## src/rtl/dct1d_stream.sv

```systemverilog
// Streaming 8-point orthonormal DCT-II / DCT-III engine with valid/ready on both sides.
// Two input banks alternate between filling and computing; results leave through a two-stage pipeline.
module dct1d_stream #(
    parameter int IN_W  = 8,
    parameter int OUT_W = 16
) (
    input  logic                    clk,
    input  logic                    rst_n,
    input  logic                    s_valid,
    output logic                    s_ready,
    input  logic signed [IN_W-1:0]  s_data,
    input  logic                    s_last,
    input  logic                    s_inv,
    output logic                    m_valid,
    input  logic                    m_ready,
    output logic signed [OUT_W-1:0] m_data,
    output logic [2:0]              m_index,
    output logic                    m_last,
    output logic                    err_frame
);
    localparam int CW = 16;
    localparam int PW = IN_W + CW;
    localparam int AW = IN_W + 19;
    localparam logic signed [AW-1:0] HALF = AW'(32'sd16384);
    localparam logic signed [AW-1:0] MAXV = AW'((64'sd1 <<< (OUT_W - 1)) - 64'sd1);
    localparam logic signed [AW-1:0] MINV = AW'(64'sd0 - (64'sd1 <<< (OUT_W - 1)));

    // Q1.14 basis value T[k][n]; the angle (2n+1)k is folded into the first quadrant
    function automatic logic signed [CW-1:0] coef(input logic [2:0] k, input logic [2:0] n);
        logic [4:0]           a;
        logic [3:0]           m;
        logic                 neg;
        logic signed [CW-1:0] mag;
        a = ({2'b00, n} * 5'd2 + 5'd1) * {2'b00, k};
        if (k == 3'd0) begin
            m   = 4'd4;
            neg = 1'b0;
        end else begin
            case (a[4:3])
                2'b00:   begin m = a[3:0];             neg = 1'b0; end
                2'b01:   begin m = 4'(5'd16 - a);      neg = 1'b1; end
                2'b10:   begin m = {1'b0, a[2:0]};     neg = 1'b1; end
                2'b11:   begin m = 4'(5'd0 - a);       neg = 1'b0; end
                default: begin m = 4'd0;               neg = 1'b0; end
            endcase
        end
        case (m)
            4'd1:    mag = 16'sd16069;
            4'd2:    mag = 16'sd15137;
            4'd3:    mag = 16'sd13623;
            4'd4:    mag = 16'sd11585;
            4'd5:    mag = 16'sd9102;
            4'd6:    mag = 16'sd6270;
            4'd7:    mag = 16'sd3196;
            default: mag = 16'sd0;
        endcase
        return neg ? -mag : mag;
    endfunction

    logic signed [IN_W-1:0] bank_r [2][8];
    logic [1:0]             bank_full_r;
    logic [1:0]             mode_r;
    logic                   wr_sel_r;
    logic [2:0]             wr_cnt_r;
    logic                   rd_sel_r;
    logic [2:0]             rd_k_r;
    logic signed [PW-1:0]   prod_r [8];
    logic signed [PW-1:0]   prod_s [8];
    logic                   a_valid_r;
    logic [2:0]             a_idx_r;
    logic                   a_last_r;
    logic signed [PW-1:0]   x_s;
    logic signed [PW-1:0]   c_s;
    logic signed [AW-1:0]   sum_s;
    logic signed [AW-1:0]   rnd_s;
    logic signed [OUT_W-1:0] sat_s;
    logic                   en_s;
    logic                   xfer_s;
    logic                   close_s;
    logic                   frame_err_s;
    logic                   issue_s;
    logic                   free_s;

    assign s_ready     = ~bank_full_r[wr_sel_r];
    assign xfer_s      = s_valid & s_ready;
    assign close_s     = xfer_s & ((wr_cnt_r == 3'd7) | s_last);
    assign frame_err_s = xfer_s & ((s_last & (wr_cnt_r != 3'd7)) | ((wr_cnt_r == 3'd7) & ~s_last));
    assign en_s        = ~m_valid | m_ready;
    assign issue_s     = en_s & bank_full_r[rd_sel_r];
    assign free_s      = issue_s & (rd_k_r == 3'd7);

    // Fill side: store samples, latch block mode, close blocks and flag framing errors
    always_ff @(posedge clk) begin
        if (!rst_n) begin
            wr_sel_r  <= 1'b0;
            wr_cnt_r  <= 3'd0;
            mode_r    <= 2'b00;
            err_frame <= 1'b0;
            for (int b = 0; b < 2; b++) begin
                for (int i = 0; i < 8; i++) begin
                    bank_r[b][i] <= '0;
                end
            end
        end else begin
            err_frame <= frame_err_s;
            if (xfer_s) begin
                // A short block clears its tail so stale samples never reach the transform
                for (int i = 0; i < 8; i++) begin
                    if (3'(i) == wr_cnt_r) begin
                        bank_r[wr_sel_r][i] <= s_data;
                    end else if (s_last && (3'(i) > wr_cnt_r)) begin
                        bank_r[wr_sel_r][i] <= '0;
                    end
                end
                if (wr_cnt_r == 3'd0) begin
                    mode_r[wr_sel_r] <= s_inv;
                end
                if (close_s) begin
                    wr_cnt_r <= 3'd0;
                    wr_sel_r <= ~wr_sel_r;
                end else begin
                    wr_cnt_r <= wr_cnt_r + 3'd1;
                end
            end
        end
    end

    // Bank occupancy: filled on block close, released once its last index is issued
    always_ff @(posedge clk) begin
        if (!rst_n) begin
            bank_full_r <= 2'b00;
        end else begin
            for (int b = 0; b < 2; b++) begin
                if (close_s && (wr_sel_r == 1'(b))) begin
                    bank_full_r[b] <= 1'b1;
                end else if (free_s && (rd_sel_r == 1'(b))) begin
                    bank_full_r[b] <= 1'b0;
                end
            end
        end
    end

    // Products for the current index; inverse mode walks the basis transposed
    always_comb begin
        x_s = '0;
        c_s = '0;
        for (int i = 0; i < 8; i++) begin
            x_s = PW'(bank_r[rd_sel_r][i]);
            if (mode_r[rd_sel_r]) begin
                c_s = PW'(coef(3'(i), rd_k_r));
            end else begin
                c_s = PW'(coef(rd_k_r, 3'(i)));
            end
            prod_s[i] = x_s * c_s;
        end
    end

    // Stage A: register products with their tags and advance the issue counter
    always_ff @(posedge clk) begin
        if (!rst_n) begin
            rd_sel_r  <= 1'b0;
            rd_k_r    <= 3'd0;
            a_valid_r <= 1'b0;
            a_idx_r   <= 3'd0;
            a_last_r  <= 1'b0;
            for (int i = 0; i < 8; i++) begin
                prod_r[i] <= '0;
            end
        end else if (en_s) begin
            a_valid_r <= bank_full_r[rd_sel_r];
            if (bank_full_r[rd_sel_r]) begin
                for (int i = 0; i < 8; i++) begin
                    prod_r[i] <= prod_s[i];
                end
                a_idx_r  <= rd_k_r;
                a_last_r <= (rd_k_r == 3'd7);
                rd_k_r   <= rd_k_r + 3'd1;
                if (rd_k_r == 3'd7) begin
                    rd_sel_r <= ~rd_sel_r;
                end
            end
        end
    end

    // Adder tree, round-half-up by 2^15 and clamp to the output width
    always_comb begin
        sum_s = '0;
        for (int i = 0; i < 8; i++) begin
            sum_s = sum_s + AW'(prod_r[i]);
        end
        rnd_s = (sum_s + HALF) >>> 15;
        if (rnd_s > MAXV) begin
            sat_s = MAXV[OUT_W-1:0];
        end else if (rnd_s < MINV) begin
            sat_s = MINV[OUT_W-1:0];
        end else begin
            sat_s = rnd_s[OUT_W-1:0];
        end
    end

    // Stage B: output register, held while the consumer stalls
    always_ff @(posedge clk) begin
        if (!rst_n) begin
            m_valid <= 1'b0;
            m_data  <= '0;
            m_index <= 3'd0;
            m_last  <= 1'b0;
        end else if (en_s) begin
            m_valid <= a_valid_r;
            if (a_valid_r) begin
                m_data  <= sat_s;
                m_index <= a_idx_r;
                m_last  <= a_last_r;
            end
        end
    end

endmodule

```

## config.mk

```make
export PLATFORM = asap7
export DESIGN_NAME = dct1d_stream
export DESIGN_NICKNAME = d
export VERILOG_FILES = /design/src/rtl/dct1d_stream.sv
export SDC_FILE = /design/constraint.sdc
export NUM_CORES = 2
export LEC_CHECK = 0
export BUFFER_PORTS_ARGS = -buffer_cell BUFx2_ASAP7_75t_R
export CAP_MARGIN = 5
export CORE_MARGIN = 1
export CORE_UTILIZATION = 45
export CORNER = WC
export CTS_BUF_LIST = BUFx2_ASAP7_75t_R BUFx4_ASAP7_75t_R BUFx8_ASAP7_75t_R
export DETAILED_ROUTE_END_ITERATION = 6
export HOLD_SLACK_MARGIN = 6.0
export PLACE_DENSITY = 0.73
export SLEW_MARGIN = 10
export SYNTH_ARGS = -nofsm -noshare
export SYNTH_HDL_FRONTEND = slang
export SYNTH_SLANG_ARGS = --single-unit
```

## constraint.sdc

```tcl
# times in ps, capacitances in fF
create_clock -name clk -period 3630 [get_ports clk]
set_clock_uncertainty 15 [all_clocks]
set_input_delay 726 -clock clk [delete_from_list [all_inputs] [get_ports clk]]
set_output_delay 726 -clock clk [all_outputs]
set_load 5 [all_outputs]
```

## Word level (Yosys, flattened, before mapping)

Memory sizes are Yosys's and may differ from the RTL's. A register that Yosys moved wholly into a read port is not among the register bits.
Index checks and enable logic that the tools add are counted.
Widths: inputs -> output; s select.

| storage, ports and cells | value |
|---|---|
| bits in read-only memories | 0 |
| bits in latches | 0 |
| word-level logic and storage cells | 587 |
| input bits | 14 |
| memories kept | 2 |
| memory bits (writable) | 320 |
| bits in registers | 39 |

| operators by class | value |
|---|---|
| reductions and logical operators | 64 |
| bitwise operators | 30 |
| order comparisons | 12 |
| div/mod/pow operators | 0 |
| equality and inequality tests | 157 |
| add/subtract/negate cells | 54 |
| $mul | 19 |
| shifts and indexed selects | 0 |
| muxes and demuxes | 234 |

Memories:

| memory | depth | width | rd ports | clocked after memory_dff | wr ports | line | source |
|---|---|---|---|---|---|---|---|
| prod_r | 8 | 24 | 8 | 0 | 8 | 67 | `logic signed [PW-1:0] prod_r [8];` |
| bank_r | 2 | 64 | 1 | 1 | 2 | 60 | `logic signed [IN_W-1:0] bank_r [2][8];` |

Operators by type and width:

| cell | number |
|---|---|
| $pmux 14 s7 | 15 |
| $mux 16 | 32 |
| $mux 24 | 16 |
| $eq 4x3->1 const B | 60 |
| $neg 16->16 | 15 |
| $pmux 4 s4 | 14 |
| $mul 8x24->24 | 8 |
| $eq 4x2->1 const B | 30 |
| $sub 1x4->4 const A | 28 |
| $add 27x24->27 | 4 |
| $mux 1 | 108 |
| $mux 4 | 22 |
| $mux 64 | 1 |
| $mux 8 | 8 |
| $reduce_or 64->1 | 1 |
| $eq 4x1->1 const B | 15 |
| $eq 2x2->1 const B | 28 |
| $reduce_or 2->1 | 28 |
| $eq 2x1->1 const B | 14 |
| $logic_not 2->1 | 14 |
| $pmux 1 s2 | 14 |
| $add 26x24->27 | 1 |
| $add 27x16->27 const B | 1 |
| $add 25x24->26 | 1 |
| 32 further kinds | 92 |

## Longest topological paths before layout

| logic depth | value |
|---|---|
| depth after elaboration | 13 |
| depth in mapped cells | 34 |
| mapped depth without buffers | 28 |

## Least setup slack after synthesis

Ideal clock, no wire load.

| path | value |
|---|---|
| kind | reg-to-reg |
| start | register with a tool-made name |
| end | memory prod_r[1][92] in the netlist's numbering |
| setup time | 29.7 ps |
| data arrival time | 1724.5 ps |
| path buffers | 8 |
| cell stages (with the launch flop) | 32 |
| required time | 3585.3 ps |
| slack | 1860.7 ps |
| clock period less this slack | 1769.3 ps |
| cells stage by stage | DFFHQNx1 BUFx3 INVx1 BUFx3 BUFx2 BUFx3 BUFx2 BUFx2 BUFx2 BUFx2 AO21x1 OR3x1 FAx1 FAx1 INVx1 FAx1 INVx1 FAx1 INVx1 FAx1 MAJx2 OA221x2 OA22x2 MAJx2 MAJx2 OA33x2 OA211x2 OR3x1 MAJx2 MAJx2 XNOR2x2 OAI22x1 |

RTL lines:

| element | line |
|---|---|
| end, declared | 67 |

==> results.md <==
- Buffers added on ports: 36
- Clk root buf: BUFx8
- Seq pwr share: 0.282
- Commonest non-fill, non-tap cells in the layout: INVx1, FAx1, AND2x2
- Vias/cell: just over 8
- Post-Syn Area: between 700 and 800 µm²
- Flop and latch count out of synthesis: 340
- Die W: roughly 43 µm
- First-pass GRT wire length: 27850 µm
- Routed len/inst: 2.834 µm
- CTS Buf Count: between 40 and 50
- Fmax: between 0.5 and 0.6 GHz
- Comb pwr share: 0.488
- Syn Nets: between 7000 and 8000
- DRT iter0 DRCs: approximately 1600
- Crit path buffers/inverters: 6
- CP Class: reg -> reg
- Yosys cell types: 44
- Minimum clock period: about 1900 ps
- Type of the worst min-delay path: reg -> reg
- Max-slew violation count: 0
- Peak VDD IR: about 350 µV
- M3 wire length: 9285 µm
- Clock buffer depth: 3
- Sink Count: between 300 and 400
- CTS tree: done
- Place WS: around 1800 ps
- IO Pins: 37
- Final Hold Fails: 0
- Design area: roughly 750 µm²
- Die H: about 43 µm
- Drt pass-1 iters: 7
- Final setup margin: ~1700 ps
- Hold bufs inserted after CTS: 0
- Mapped Cells: 6551
- Crit path launch: rd_sel_r
- Req. time, crit path: about 3700 ps
- Critical Path Fanout Max: 37
- CTS clk-pin slew, worst paths: approximately 22 ps
- Syn Area/Cell: 0.1157 µm²
- Tot GR Track Use: 0.1200
- RR Startpoint: rd_sel_r
- Static leakage: 10800 nW
- Nets: ~6900
- Die area: approximately 1900 µm²
- Max stage delay cell, worst path: FAx1
- Worst Path Arrival: about 2000 ps
- Total Wirelength: 18700 µm
- Max layer used: M6
- Layout Utilization: 0.4504
- Setup TNS: 0 ps
- Post-detail-place hpwl: ~15000 µm
- Post-CTS sizing: 0
- Crit path capture type: flip-flop
- Via count: ~53000
- Largest net degree at the start of global routing: 78
- CP delay by family, top: adder cells
- Max_cap viols: 0
- Fin crit share: 0.5241
- Number of global-route vias before repair: 47760
- Share of cells above drive strength 1: 0.3651
- H-tree depth: 2
- Ant diodes: 0
- Area growth syn-to-layout: -0.7098%
- Setup violators final: 0
- M2 WL: approximately 6000 µm
- Max-slew headroom: 0.1462
- Worst Setup Start Kind: flip-flop
- Sequential cell area fraction in the yosys report: 0.1308
- Area after DPL: ~740 µm²
- Primary FF master, synth: DFFHQNx1
- Final GP Congestion: between 0.6 and 0.7
- Slew @ Worst Pin: roughly 270 ps
- Commonest non-fill, non-tap cell in the layout: INVx1
- Drt drc: 0
- Switching Power: ~140 µW
- Clock Power Share: 0.230
- Unrepaired setup endpoints after global routing: no
- Clk Latency, worst-skew pair: around 140 ps
- Initial core utilization: 0.4536
- Synth async-reset ratio: 0
- Post-CTS Setup Bufs: 0
- Antenna Violating Nets Remaining: 0
- Syn. warnings: 1
- CORE AREA: between 1500 and 2000 µm²
- Outcome: finished, final reports clean
- Switch share: 0.3877
- Critical hold path startpoint: bank_r[0][36]
- M4 Wirelength: 3061 µm
- Grt ovf: 0
- Worst path max stage delay: between 150 and 200 ps
- Total power: between 300 and 400 µW
- Pint: ~210 µW
- FP Rows: about 150
- PwrDens: 483.9 nW/µm²
cell usage after synthesis, drive strengths merged, types with 133 or more instances:
master,count,area (µm²)
MAJ,212,27.82
OA21,133,13.57
INV,1123,49.12
NOR2,255,22.31
AO21,262,22.92
XNOR2,443,71.06
FA,732,149.4
AND3,190,16.62
AND2,665,58.23
OR3,157,13.73
BUF,532,39.09
NAND2,452,39.54
OA211,197,22.98
XOR2,200,32.08
OR2,164,14.35
DFFHQN,340,99.14
worst paths after layout:
kind,to,slack [ps],depth (start not counted)
worst max-delay path,prod_r[1][92],1727,27
worst min-delay path,bank_r[0][36],62,1
worst max register to register,prod_r[1][92],1727,27
worst min register to register,bank_r[0][36],62,1
routing by layer:
layer  up-vias  track usage
M1       18140            -
M2       30450       0.2704
M3        4464       0.2465
M4         415      0.04774
M5           6      0.02032
M6           0            0
M7           -            0
stage by stage:
stage          hold slack [ps]  cells
2_1_floorplan            58.87   6551
3_3_place_gp             60.45   6482
3_5_place_dp             61.63   6491
4_1_cts                  61.96   6575
5_1_grt                  64.41   6599
6_report                 62.01   6599
logic make-up after synthesis:
kind of cell | Yosys count | synth area share
AO/OA/AOI/OAI | 1034 | 0.1580
adder cells (fa/ha/maj) | 944 | 0.2338
buffers and inverters | 1655 | 0.1164
AND/OR/NAND/NOR | 1935 | 0.2249
XOR/XNOR | 643 | 0.1361
flip-flops | 340 | 0.1308
final cells by class:
| type | count | area, µm² |
|---|---|---|
| fill | 7945 | 918.5 |
| tap | 378 | 11.02 |
| timing repair buffer | 118 | 10.09 |
| sequential | 340 | 99.22 |
| inverter | 1123 | 49.22 |
| clock inverter | 15 | 1.152 |
| clock buffer | 69 | 11.26 |
| multi-input combinational | 4556 | 570.6 |
flip-flops by register name (all words and copies together), names as in the netlist, 2 cells and up, named ones only:
name / cells
rd_k_r: 3
prod_r: 176
m_data: 12
bank_full_r: 2
mode_r: 2
wr_cnt_r: 3
m_index: 3
a_idx_r: 3
bank_r: 128
power by group through the flow:
stage               registers [mW]  clock network, mW  logic, mW
floorplan                    0.104                  0      0.161
global placement             0.105                  0      0.173
detailed placement           0.105                  0      0.175
CTS                          0.103             0.0842      0.175
global route                 0.103             0.0880      0.183
finish                       0.103             0.0839      0.178
No activity file was read; power rests on OpenSTA's default activity.
